--- src/rtl/fir_sym_ctrl.sv ---
// Sequencer for a folded symmetric FIR: flushes the delay line,
// writes each sample and issues tap-pair reads to the MAC datapath.
module fir_sym_ctrl #(
  parameter int TAPS     = 32,
  parameter int PIPE_LAT = 2,
  localparam int NPAIR  = (TAPS + 1) / 2,
  localparam int ADDR_W = $clog2(TAPS),
  localparam int COEF_W = (NPAIR > 1) ? $clog2(NPAIR) : 1
) (
  input  logic              clk,
  input  logic              rst,
  input  logic              in_valid,
  output logic              in_ready,
  output logic              wr_en,
  output logic              wr_zero,
  output logic [ADDR_W-1:0] wr_addr,
  output logic              rd_valid,
  output logic [ADDR_W-1:0] rd_addr_a,
  output logic [ADDR_W-1:0] rd_addr_b,
  output logic [COEF_W-1:0] coef_idx,
  output logic              mid_tap,
  output logic              acc_clr,
  output logic              out_valid
);

  localparam int CNT_W = $clog2(TAPS + PIPE_LAT + 1);

  typedef enum logic [2:0] {
    FLUSH,
    IDLE,
    MAC,
    DRAIN,
    DONE
  } state_t;

  state_t            state;
  logic [CNT_W-1:0]  cnt;
  logic [ADDR_W-1:0] head;
  logic [ADDR_W-1:0] pa;
  logic [ADDR_W-1:0] pb;

  function automatic logic [ADDR_W-1:0] inc(
    input logic [ADDR_W-1:0] x
  );
    return (x == ADDR_W'(TAPS - 1)) ? '0 : x + ADDR_W'(1);
  endfunction

  function automatic logic [ADDR_W-1:0] dec(
    input logic [ADDR_W-1:0] x
  );
    return (x == '0) ? ADDR_W'(TAPS - 1) : x - ADDR_W'(1);
  endfunction

  // State machine; each edge registers the outputs for the coming cycle
  always_ff @(posedge clk) begin
    if (rst) begin
      state     <= FLUSH;
      cnt       <= '0;
      head      <= '0;
      pa        <= '0;
      pb        <= '0;
      in_ready  <= 1'b0;
      wr_en     <= 1'b0;
      wr_zero   <= 1'b0;
      wr_addr   <= '0;
      rd_valid  <= 1'b0;
      rd_addr_a <= '0;
      rd_addr_b <= '0;
      coef_idx  <= '0;
      mid_tap   <= 1'b0;
      acc_clr   <= 1'b0;
      out_valid <= 1'b0;
    end else begin
      in_ready  <= 1'b0;
      wr_en     <= 1'b0;
      wr_zero   <= 1'b0;
      wr_addr   <= '0;
      rd_valid  <= 1'b0;
      rd_addr_a <= '0;
      rd_addr_b <= '0;
      coef_idx  <= '0;
      mid_tap   <= 1'b0;
      acc_clr   <= 1'b0;
      out_valid <= 1'b0;
      unique case (state)
        FLUSH: begin
          wr_en   <= 1'b1;
          wr_zero <= 1'b1;
          wr_addr <= ADDR_W'(cnt);
          if (cnt == CNT_W'(TAPS - 1)) begin
            cnt   <= '0;
            state <= IDLE;
          end else begin
            cnt <= cnt + CNT_W'(1);
          end
        end
        IDLE: begin
          if (in_ready && in_valid) begin
            wr_en   <= 1'b1;
            wr_addr <= head;
            pa      <= head;
            pb      <= inc(head);
            head    <= inc(head);
            cnt     <= '0;
            state   <= MAC;
          end else begin
            in_ready <= 1'b1;
          end
        end
        MAC: begin
          rd_valid  <= 1'b1;
          rd_addr_a <= pa;
          rd_addr_b <= pb;
          coef_idx  <= COEF_W'(cnt);
          acc_clr   <= (cnt == '0);
          mid_tap   <= (TAPS % 2 == 1) &&
                       (cnt == CNT_W'(NPAIR - 1));
          pa        <= dec(pa);
          pb        <= inc(pb);
          if (cnt == CNT_W'(NPAIR - 1)) begin
            cnt   <= '0;
            state <= (PIPE_LAT > 0) ? DRAIN : DONE;
          end else begin
            cnt <= cnt + CNT_W'(1);
          end
        end
        DRAIN: begin
          if (cnt == CNT_W'(PIPE_LAT - 1)) begin
            cnt   <= '0;
            state <= DONE;
          end else begin
            cnt <= cnt + CNT_W'(1);
          end
        end
        DONE: begin
          out_valid <= 1'b1;
          state     <= IDLE;
        end
        default: begin
          cnt   <= '0;
          state <= FLUSH;
        end
      endcase
    end
  end

endmodule
--- config.mk ---
export PLATFORM = asap7
export DESIGN_NAME = fir_sym_ctrl
export DESIGN_NICKNAME = d
export VERILOG_FILES = /design/src/rtl/fir_sym_ctrl.sv
export SDC_FILE = /design/constraint.sdc
export NUM_CORES = 1
export LEC_CHECK = 0
export BUFFER_PORTS_ARGS = -buffer_cell BUFx2_ASAP7_75t_R
export CAP_MARGIN = 10
export CORE_ASPECT_RATIO = 1.5
export CORE_MARGIN = 2
export CORE_UTILIZATION = 50
export CORNER = BC
export DETAILED_ROUTE_END_ITERATION = 8
export PLACE_DENSITY = 0.74
export RECOVER_POWER = 100
export SYNTH_ARGS = -nofsm -noshare
export SYNTH_HDL_FRONTEND = slang
export SYNTH_SLANG_ARGS = --single-unit
export TNS_END_PERCENT = 50
--- constraint.sdc ---
# times in ps, capacitances in fF
create_clock -name clk -period 180 [get_ports clk]
set_input_delay 27 -clock clk [delete_from_list [all_inputs] [get_ports clk]]
set_output_delay 27 -clock clk [all_outputs]
set_load 1 [all_outputs]
==> impl_metrics.csv, run 1 <==
group,metric,value,unit
floorplan,rows,36,
synth,synth_nets,260,
cts,clock-sinks,49,
grt,grt_max_degree,17,
synth,synthDistinctLibCells,35,
placed_design,finalWeightedCongestion,0.517,
critical_path,path_class,"reg -> reg",
placed_design,io_buffers,27,
synth,async_flop_share,0,%
floorplan,die_h,13.9,µm
grt,grt_pass1_vias,2139,
timing,slew_violations,0,
critical_path,end_kind,"flop",
floorplan,die_width,10.6,µm
power,ir_drop,7.21,mV
timing,finalClockSkew,4.35,ps
synth,netlist_area,33.0,µm²
job,timing.max_cap.violations,0,
worst_hold_path,hold_class,"in -> reg",
finish,areaGrowthSynthToFinish,21.5,%
critical_path,cpMaxStageDelayCell,"DFFHQNx1",
cts,htree_levels,2,
floorplan,floorplan.core_area,63.5,µm²
grt,grt_overflow,0,
status,outcome,"finished clean",
finish,final_core_util,63.1,%
critical_path,worst-endpoint-arrival,215,ps
power,power,0.748,mW
drt,drt-initial-drc-count,14,
timing,worst_pin_slew,46.0,ps
cts,clockBufferDepth,2,
synth,ys_warn_count,1,
timing,relSlewSlack,85.6,%
critical_path,critical_path.cell_chain,"BUFx6f -> AND3x1 -> OA31x2 -> AO221x1 -> AND5x1 -> OR3x2",
finish,multi_input_area,15.2,µm²
grt,grt_pass1_wl,969,µm
timing,finalSetupViolations,0,
finish,drive_gt1_share,39.0,%
synth,syn_area_per_cell,0.128,µm²
drt,ant_nets,0,
cts,clk_pin_slew_worst_paths,35,ps
drt,wl_per_cell,1.54,µm
critical_path,path_max_fanout,11,
drt,dr.pass1.iters,2,
floorplan,start_util,51.9,%
grt,grt_usage,5.00,%
timing,report.final.hold_viol_count,0,
critical_path,start_kind,"flop",
finish,nNetsFinal,315,
timing,period_share,99.7,%
drt,drt_wl_total,594,µm
cts,clockRootBuffer,"BUFx2",
synth,synthCells,257,
floorplan,die_area,148,µm²
power,p_per_area,18700,mW/mm²
finish,seqCellArea,14.3,µm²
synth,yosysSeqAreaShare,43.3,%
finish,antenna_cells,0,
synth,ys_seq_elements,49,
timing,setup_tns,0,ps
critical_path,worstPathRequired,216,ps
drt,drc,0,
power,p_leak,27.6,nW
drt,vias,2223,
timing,rsz0062_at_grt,"true",
timing,layout_min_cycle_time,179,ps
cts,cts_buffers,5,
finish,n_fill_cell,364,
cts,insertion_delay,43,ps
synth,synth_ff_type,"DFFHQNx1",
cts,cts_tree,"built",
placed_design,dp.final_hpwl,482,µm
floorplan,pin_count,29,
timing,fmax,5570,MHz
critical_path,slowest_delay,48,ps
drt,via_per_inst,5.77,
path summary, 6_finish.rpt:
check                start      endpoint  slack (ps)  cells after the start
setup / recovery  state[1]        cnt[1]         0.6                      6
hold / removal         rst        cnt[5]          10                      3
setup reg to reg  state[1]        cnt[1]         0.6                      6
hold reg to reg      pb[4]  rd_addr_b[4]          36                      1
synthesized netlist by cell type (5+ instances only):
master | n | area [µm²]
BUFx2 | 6 | 0.437
NOR2x1 | 23 | 2.01
AOI21x1 | 6 | 0.700
INVx1 | 45 | 1.97
OR3x1 | 16 | 1.40
NAND2x1 | 10 | 0.875
OA211x2 | 7 | 0.816
AO21x1 | 7 | 0.612
OA21x2 | 14 | 1.43
AND3x1 | 9 | 0.787
DFFHQNx1 | 49 | 14.3
AND4x1 | 6 | 0.612
OR2x2 | 6 | 0.525
OAI21x1 | 5 | 0.583
AND2x2 | 10 | 0.875
BUFx6f | 5 | 0.729
worst max-delay path, delay by kind of cell (launching register included):
family / cells / cell delay [ps]
buffers and inverters: 1 / 19
and+or+nand+nor: 3 / 62
AOI/OAI and AO/OA: 2 / 42
DFF: 1 / 48
cells in the final DEF (no fill, tap or decap), drive strengths merged, types with 2 or more instances in the layout:
cell type and n:
OA211 7, OR5 2, DFFHQN 49, AND5 3
NAND2 11, XNOR2 2, AO32 3, AND3 9
OR3 17, OA21 14, AO21 8, OAI22 3
AND2 10, XOR2 3, AND4 8, OAI21 5
OR2 6, AO221 2, BUF 69, NOR2 23
INV 47, AOI21 6, OR4 2
kinds of logic (layout without fill, tap and decap cells):
logic type	count (synthesis)	in the layout	share of synthesized area (%)
AO/OA/AOI/OAI	50	50	17.3
XOR/XNOR	5	5	2.43
buffers and inverters	60	116	10.9
flip-flops	49	49	43.3
other	1	1	0.133
AND/OR/NAND/NOR	92	92	25.9
area by class of cell:
| type | instances | area share (%) |
|---|---|---|
| Multi-Input combinational cell | 147 | 38.0 |
| Sequential cell | 49 | 35.7 |
| Timing Repair Buffer | 62 | 12.9 |
| Tap cell | 72 | 5.24 |
| Inverter | 46 | 5.17 |
| Clock buffer | 7 | 2.58 |
| Clock inverter | 1 | 0.291 |
| Tie cell | 1 | 0.109 |
power breakdown:
part | internal, mW | leakage, nW | switching, mW
Clock | 0.156 | 1.00 | 0.144
Combinational | 0.0155 | 18.5 | 0.0186
Sequential | 0.412 | 8.04 | 0.00156
sequential cells by signal (all words and copies together), names as in the netlist, 3 cells and up:
signal     count
pb             5
rd_addr_a      5
head           5
coef_idx       4
state          3
pa             5
cnt            6
rd_addr_b      5
wr_addr        5
layer usage:
metal  global-route usage [%]  vias up  routed length (µm)
M1                          -      952                   -
M7                          0        -                   0
M2                       9.44     1168                 219
M3                       11.7       87                 328
M5                       1.84        0                  19
M4                      0.960       16                  28
M6                          0        0                   0
through the flow:
step | instance area [µm²] | worst slack (ps) | instances | hold WS (ps)
after floorplan | 33.0 | -8.30 | 257 | 31.0
after global placement | 38.3 | 1.61 | 373 | 36.9
after detailed placement | 38.3 | -0.609 | 373 | 38.2
after CTS | 39.6 | 0.118 | 382 | 8.92
after global routing | 40.1 | -1.92 | 385 | 9.02
final | 40.1 | 0.552 | 385 | 9.94
what timing repair did:
action | in CTS | in global routing
resized for setup | 1 | 2
gates cloned | 0 | 0
setup buffers | 0 | 3
pin swaps | 0 | 2
endpoints found under the hold margin | 2 | 0
hold buffers | 1 | 0
endpoints found under the setup margin | 1 | 8
Power figures use the tool's default switching activity.
==> inputs of run 2 (changes only) <==
--- a/config.mk
+++ b/config.mk
@@ -12,4 +12,5 @@
 export CORE_UTILIZATION = 50
 export CORNER = BC
+export CTS_CLUSTER_DIAMETER = 15
 export DETAILED_ROUTE_END_ITERATION = 8
 export PLACE_DENSITY = 0.74
==> constraint.sdc (replaced) <==
# times in ps, capacitances in fF
create_clock -name clk -period 180 [get_ports clk]
set_input_delay 0 -clock clk [delete_from_list [all_inputs] [get_ports clk]]
set_output_delay 0 -clock clk [all_outputs]
set_load 1 [all_outputs]
==> run 2 against run 1 <==
  * Critical path depth stayed put
  * Largest cell class unchanged
  * Global-route usage hardly changed
  * Count of clock-buffer cells in the layout is 1 higher
  * Die area stayed put
==> impl_metrics.csv, run 2 (synthesized netlist as in run 1, its figures left out) <==
group,metric,value,unit
drt,dr.pass1.iters,3,
power,p_switching,0.161,mW
critical_path,critical_path.cell_chain,"BUFx6f -> NAND2x2 -> OR5x1 -> XOR2x2 -> AO21x1 -> AND2x2",
floorplan,die_area,148,µm²
power,p_per_area,19300,mW/mm²
floorplan,start_util,51.9,%
critical_path,cpMaxStageDelayCell,"DFFHQNx1",
finish,nNetsFinal,317,
grt,grt_usage,5.04,%
floorplan,die_width,10.6,µm
timing,finalSetupViolations,0,
timing,hold_ws,6.79,ps
timing,slew_violations,0,
critical_path,r2r_end,"pb[3]",
drt,wl_per_cell,1.56,µm
finish,drive_gt1_share,39.4,%
finish,layout_common_cells,"49 x DFFHQNx1, 45 x INVx1, 40 x BUFx2, 25 x BUFx3, 23 x NOR2x1",
finish,final_common_cell,"DFFHQNx1",
finish,top_register,"cnt",
timing,relSlewSlack,75.7,%
critical_path,path_max_fanout,10,
cts,clockRootBuffer,"BUFx2",
critical_path,critPathLaunch,"state[2]",
placed_design,finalWeightedCongestion,0.504,
drt,drc,0,
placed_design,dp.final_hpwl,467,µm
finish,largest_register_ffs,6,
cts,cts_tree,"built",
finish,stdcell_count,387,
grt,grt_overflow,0,
finish,n_fill_cell,327,
finish,seqCellArea,14.3,µm²
power,seqPwrFrac,52.8,%
power,p_int,0.622,mW
job,timing.max_cap.violations,0,
timing,rsz0062_at_grt,"true",
finish,multi_input_area,15.2,µm²
timing,worst_pin_slew,77.6,ps
drt,drt-initial-drc-count,63,
grt,grt_pass1_vias,2044,
critical_path,worstPathRequired,215,ps
power,comb_power_share,4.6,%
cts,clock-sinks,49,
critical_path,reg2reg_slack,0.8,ps
timing,finalClockSkew,3.95,ps
worst_hold_path,hold_class,"in -> reg",
worst_hold_path,hp-start,"in_valid",
drt,vias,2253,
critical_path,slowest_delay,48,ps
timing,report.final.hold_viol_count,0,
critical_path,worst-endpoint-arrival,214,ps
grt,grt_pass1_wl,967,µm
floorplan,rows,36,
floorplan,die_h,13.9,µm
cts,htree_levels,2,
finish,antenna_cells,0,
cts,cts_buffers,5,
power,ir_drop,6.40,mV
placed_design,io_buffers,27,
status,outcome,"finished clean",
placed_design,dp.cells,368,
power,p_sw_share,20.5,%
critical_path,crit_end,"pb[3]",
drt,via_per_inst,5.82,
critical_path,end_kind,"flop",
timing,layout_min_cycle_time,179,ps
power,p_leak,28.1,nW
power,power,0.782,mW
cts,clk_pin_slew_worst_paths,34,ps
power,clockPowerShare,42.6,%
finish,areaGrowthSynthToFinish,22.7,%
timing,period_share,99.6,%
critical_path,worstRegToRegCells,6,
floorplan,floorplan.core_area,63.5,µm²
timing,fmax,5580,MHz
floorplan,pin_count,29,
grt,grt_max_degree,19,
drt,drt_wl_total,605,µm
cts,clockBufferDepth,2,
drt,ant_nets,0,
critical_path,r2r-start,"state[2]",
critical_path,start_kind,"flop",
cts,insertion_delay,43,ps
critical_path,path_class,"reg -> reg",
-- run 2: layout make-up --
class / count / share of cell area [%]
Clock buffer: 8 / 3.24
Inverter: 46 / 5.12
Multi-Input combinational cell: 147 / 37.7
Sequential cell: 49 / 35.3
Tap cell: 72 / 5.19
Tie cell: 1 / 0.108
Timing Repair Buffer: 64 / 13.3
-- run 2: power groups by stage --
| stage | clock network, mW | registers [mW] | logic, mW |
|---|---|---|---|
| 2_1_floorplan | 0 | 0.429 | 0.0282 |
| 3_3_place_gp | 0 | 0.429 | 0.0334 |
| 3_5_place_dp | 0 | 0.429 | 0.0333 |
| 4_1_cts | 0.335 | 0.413 | 0.0359 |
| 5_1_grt | 0.346 | 0.414 | 0.0376 |
| 6_report | 0.333 | 0.413 | 0.0357 |
-- run 2: repair_timing --
action | CTS | global route
hold endpoints to repair | 15 | 0
hold buffers | 6 | 0
pin swaps | 0 | 1
gates resized for setup | 1 | 1
setup buffers | 0 | 5
setup endpoints to repair | 2 | 8
-- run 2: metal layers --
layer	routed length (µm)	up-vias	GRT usage, %
M1	-	956	-
M2	226	1163	10.7
M3	312	111	10.7
M4	43	21	1.18
M5	23	2	1.81
M6	0	0	0
M7	0	-	0
-- run 2: through the flow --
| stage | area (µm²) | setup WS (ps) | utilization [%] | TNS (ps) |
|---|---|---|---|---|
| floorplan | 33.0 | -8.30 | - | -24.1 |
| finish | 40.4 | 0.753 | 63.7 | 0 |
| global placement | 38.0 | 1.65 | 59.9 | 0 |
| CTS | 39.8 | -0.579 | 62.6 | -0.579 |
| global route | 40.4 | -3.33 | 63.7 | -8.77 |
| detailed placement | 38.0 | 0.352 | 59.9 | 0 |
-- run 2: worst min path at each step --
stage,slack [ps],cells past startpoint,endpoint
2_1_floorplan,4,2,out_valid
3_3_place_gp,19,2,cnt[5]
3_5_place_dp,19,2,cnt[5]
4_1_cts,6,4,state[1]
5_1_grt,6,4,state[1]
6_report,7,5,in_ready
-- run 2: worst max-delay path, delay by kind of cell (launching register included) --
family	cells	cell delay (ps)
and+or+nand+nor	3	63
DFF	1	48
xor gates and xnor gates	1	28
buffers and inverters	1	19
AOI/OAI and AO/OA	1	13
==> inputs of run 3 (changes only) <==
Settings changed: CELL_PAD_IN_SITES_DETAIL_PLACEMENT set to 2, CELL_PAD_IN_SITES_GLOBAL_PLACEMENT set to 2, CORE_UTILIZATION 50 to 34, PLACE_DENSITY 0.74 to not set, PLACE_DENSITY_LB_ADDON set to 0.1.
==> run 3 against run 2 <==
  * Critical endpoint is now cnt[1]
  * First-iteration DRC count down 60%
  * Cell count up 3.6%
  * Final area up 0.22%
  * Fmax up 1.7%
==> impl_metrics.csv, run 3 (synthesized netlist as in run 1, its figures left out) <==
group,metric,value,unit
drt,dr.pass1.iters,2,
cts,insertion_delay,45,ps
cts,clock-sinks,49,
drt,drc,0,
worst_hold_path,hold_class,"in -> reg",
drt,wl_per_cell,1.83,µm
critical_path,crit_end,"cnt[1]",
cts,clk_pin_slew_worst_paths,21,ps
grt,grt_pass1_wl,1.18,mm
critical_path,critical_path.cell_chain,"BUFx3 -> AND3x1 -> OA31x2 -> AO221x1 -> AND5x1 -> OR3x2",
critical_path,cp.depth,6,
grt,grt_usage,4.71,%
critical_path,worstRegToRegCells,6,
floorplan,die_h,16.1,µm
floorplan,die_area,193,µm²
cts,htree_levels,2,
critical_path,reg2reg_slack,4,ps
worst_hold_path,hp-start,"in_valid",
floorplan,start_util,35.0,%
critical_path,path_class,"reg -> reg",
power,p_per_area,20000,mW/mm²
power,power,0.811,mW
power,p_leak,27.2,nW
critical_path,r2r-start,"state[2]",
finish,largest_register_ffs,6,
placed_design,io_buffers,27,
critical_path,cp_top_family,"simple AND/OR/NAND/NOR gates",
timing,finalClockSkew,3.20,ps
floorplan,floorplan.core_area,94.3,µm²
floorplan,rows,44,
timing,fmax,5680,MHz
finish,nNetsFinal,315,
finish,layout_common_cells,"49 x DFFHQNx1, 45 x INVx1, 38 x BUFx2, 23 x NOR2x1, 22 x BUFx3",
finish,final_common_cell,"DFFHQNx1",
timing,slew_violations,0,
finish,drive_gt1_share,38.3,%
cts,cts_buffers,5,
timing,finalSetupViolations,0,
critical_path,start_kind,"flop",
timing,period_share,97.9,%
critical_path,cpMaxStageDelayCell,"DFFHQNx1",
finish,multi_input_area,15.0,µm²
timing,report.final.hold_viol_count,0,
finish,antenna_cells,0,
placed_design,finalWeightedCongestion,0.541,
grt,grt_pass1_vias,2445,
drt,vias,2290,
status,outcome,"finished clean",
finish,seqCellArea,14.3,µm²
cts,cts_resized,0,
finish,n_fill_cell,623,
finish,areaGrowthSynthToFinish,23.0,%
timing,layout_min_cycle_time,176,ps
critical_path,path_max_fanout,8,
critical_path,worstPathRequired,218,ps
cts,clockRootBuffer,"BUFx4",
grt,grt_overflow,0,
critical_path,r2r_end,"cnt[1]",
finish,top_register,"cnt",
timing,relSlewSlack,76.1,%
floorplan,die_width,12.0,µm
job,timing.max_cap.violations,0,
drt,via_per_inst,5.71,
floorplan,pin_count,29,
drt,drt_wl_total,734,µm
critical_path,critPathLaunch,"state[2]",
timing,rsz0062_at_grt,"false",
critical_path,slowest_delay,46,ps
drt,ant_nets,0,
critical_path,end_kind,"flop",
cts,clockBufferDepth,2,
critical_path,cp_num_buf_inv,1,
power,ir_drop,7.44,mV
finish,final_area,40.5,µm²
grt,grt_max_degree,16,
placed_design,dpl-instance-area,38.7,µm²
drt,drt-initial-drc-count,25,
placed_design,dp.final_hpwl,588,µm
timing,worst_pin_slew,76.5,ps
worst_hold_path,holdPathStages,5,
critical_path,worst-endpoint-arrival,215,ps
cts,cts_tree,"built",
[run 3: cell types whose count changed in the layout (fill, tap and decap cells not counted), sizes merged]
| cell | delta |
|---|---|
| BUF | -2 |
[run 3: area by class of cell]
class                      count  area share, %
sequential                    49           35.3
tie                            1          0.108
inverter                      46           5.11
tap                           88           6.33
multi-input combinational    147           37.1
clock buffer                   8           3.60
timing repair buffer          62           12.5
[run 3: routing by layer]
layer | part of all wire [%] | routed length (µm) | track usage [%]
M7 | 0 | 0 | 0
M6 | 0 | 0 | 0
M5 | 3.5 | 26 | 1.65
M4 | 2.7 | 20 | 1.15
M3 | 59 | 435 | 11.6
M2 | 34 | 252 | 8.00
[run 3: timing repair]
| item | CTS | global route |
|---|---|---|
| endpoints found under the hold margin | 15 | 0 |
| setup endpoints to repair | 0 | 1 |
| setup buffers | 0 | 0 |
| hold buffers | 6 | 0 |
[run 3: tightest hold or removal path, delay by kind of cell]
kind / cells / cell delay, ps
buffers and inverters: 3 / 38
AND/OR/NAND/NOR: 1 / 9
AO/OA/AOI/OAI: 1 / 16
[run 3: where the power goes]
part           internal, mW  switching (mW)  leakage (nW)
Clock                 0.221           0.140          1.34
Combinational        0.0169          0.0199          17.9
Sequential            0.411         0.00186          8.04
Total                 0.649           0.162          27.2
[run 3: metrics by stage]
stage               cells  setup TNS [ps]  hold slack (ps)  utilization, %  setup slack (ps)
floorplan             257           -24.1             4.05               -             -8.30
detailed placement    387          -0.918             21.2            41.0            -0.576
CTS                   401               0             5.32            43.0              2.87
global route          401               0             7.00            43.0            0.0304
finish                401               0             6.87            43.0              3.82
global placement      387               0             20.8            41.0              1.24
[run 3: worst min path at each step]
| stage | endpoint |
|---|---|
| final | in_ready |
| after detailed placement | cnt[5] |
| after floorplan | out_valid |
| after global routing | state[1] |
| after global placement | cnt[5] |
| after CTS | in_ready |
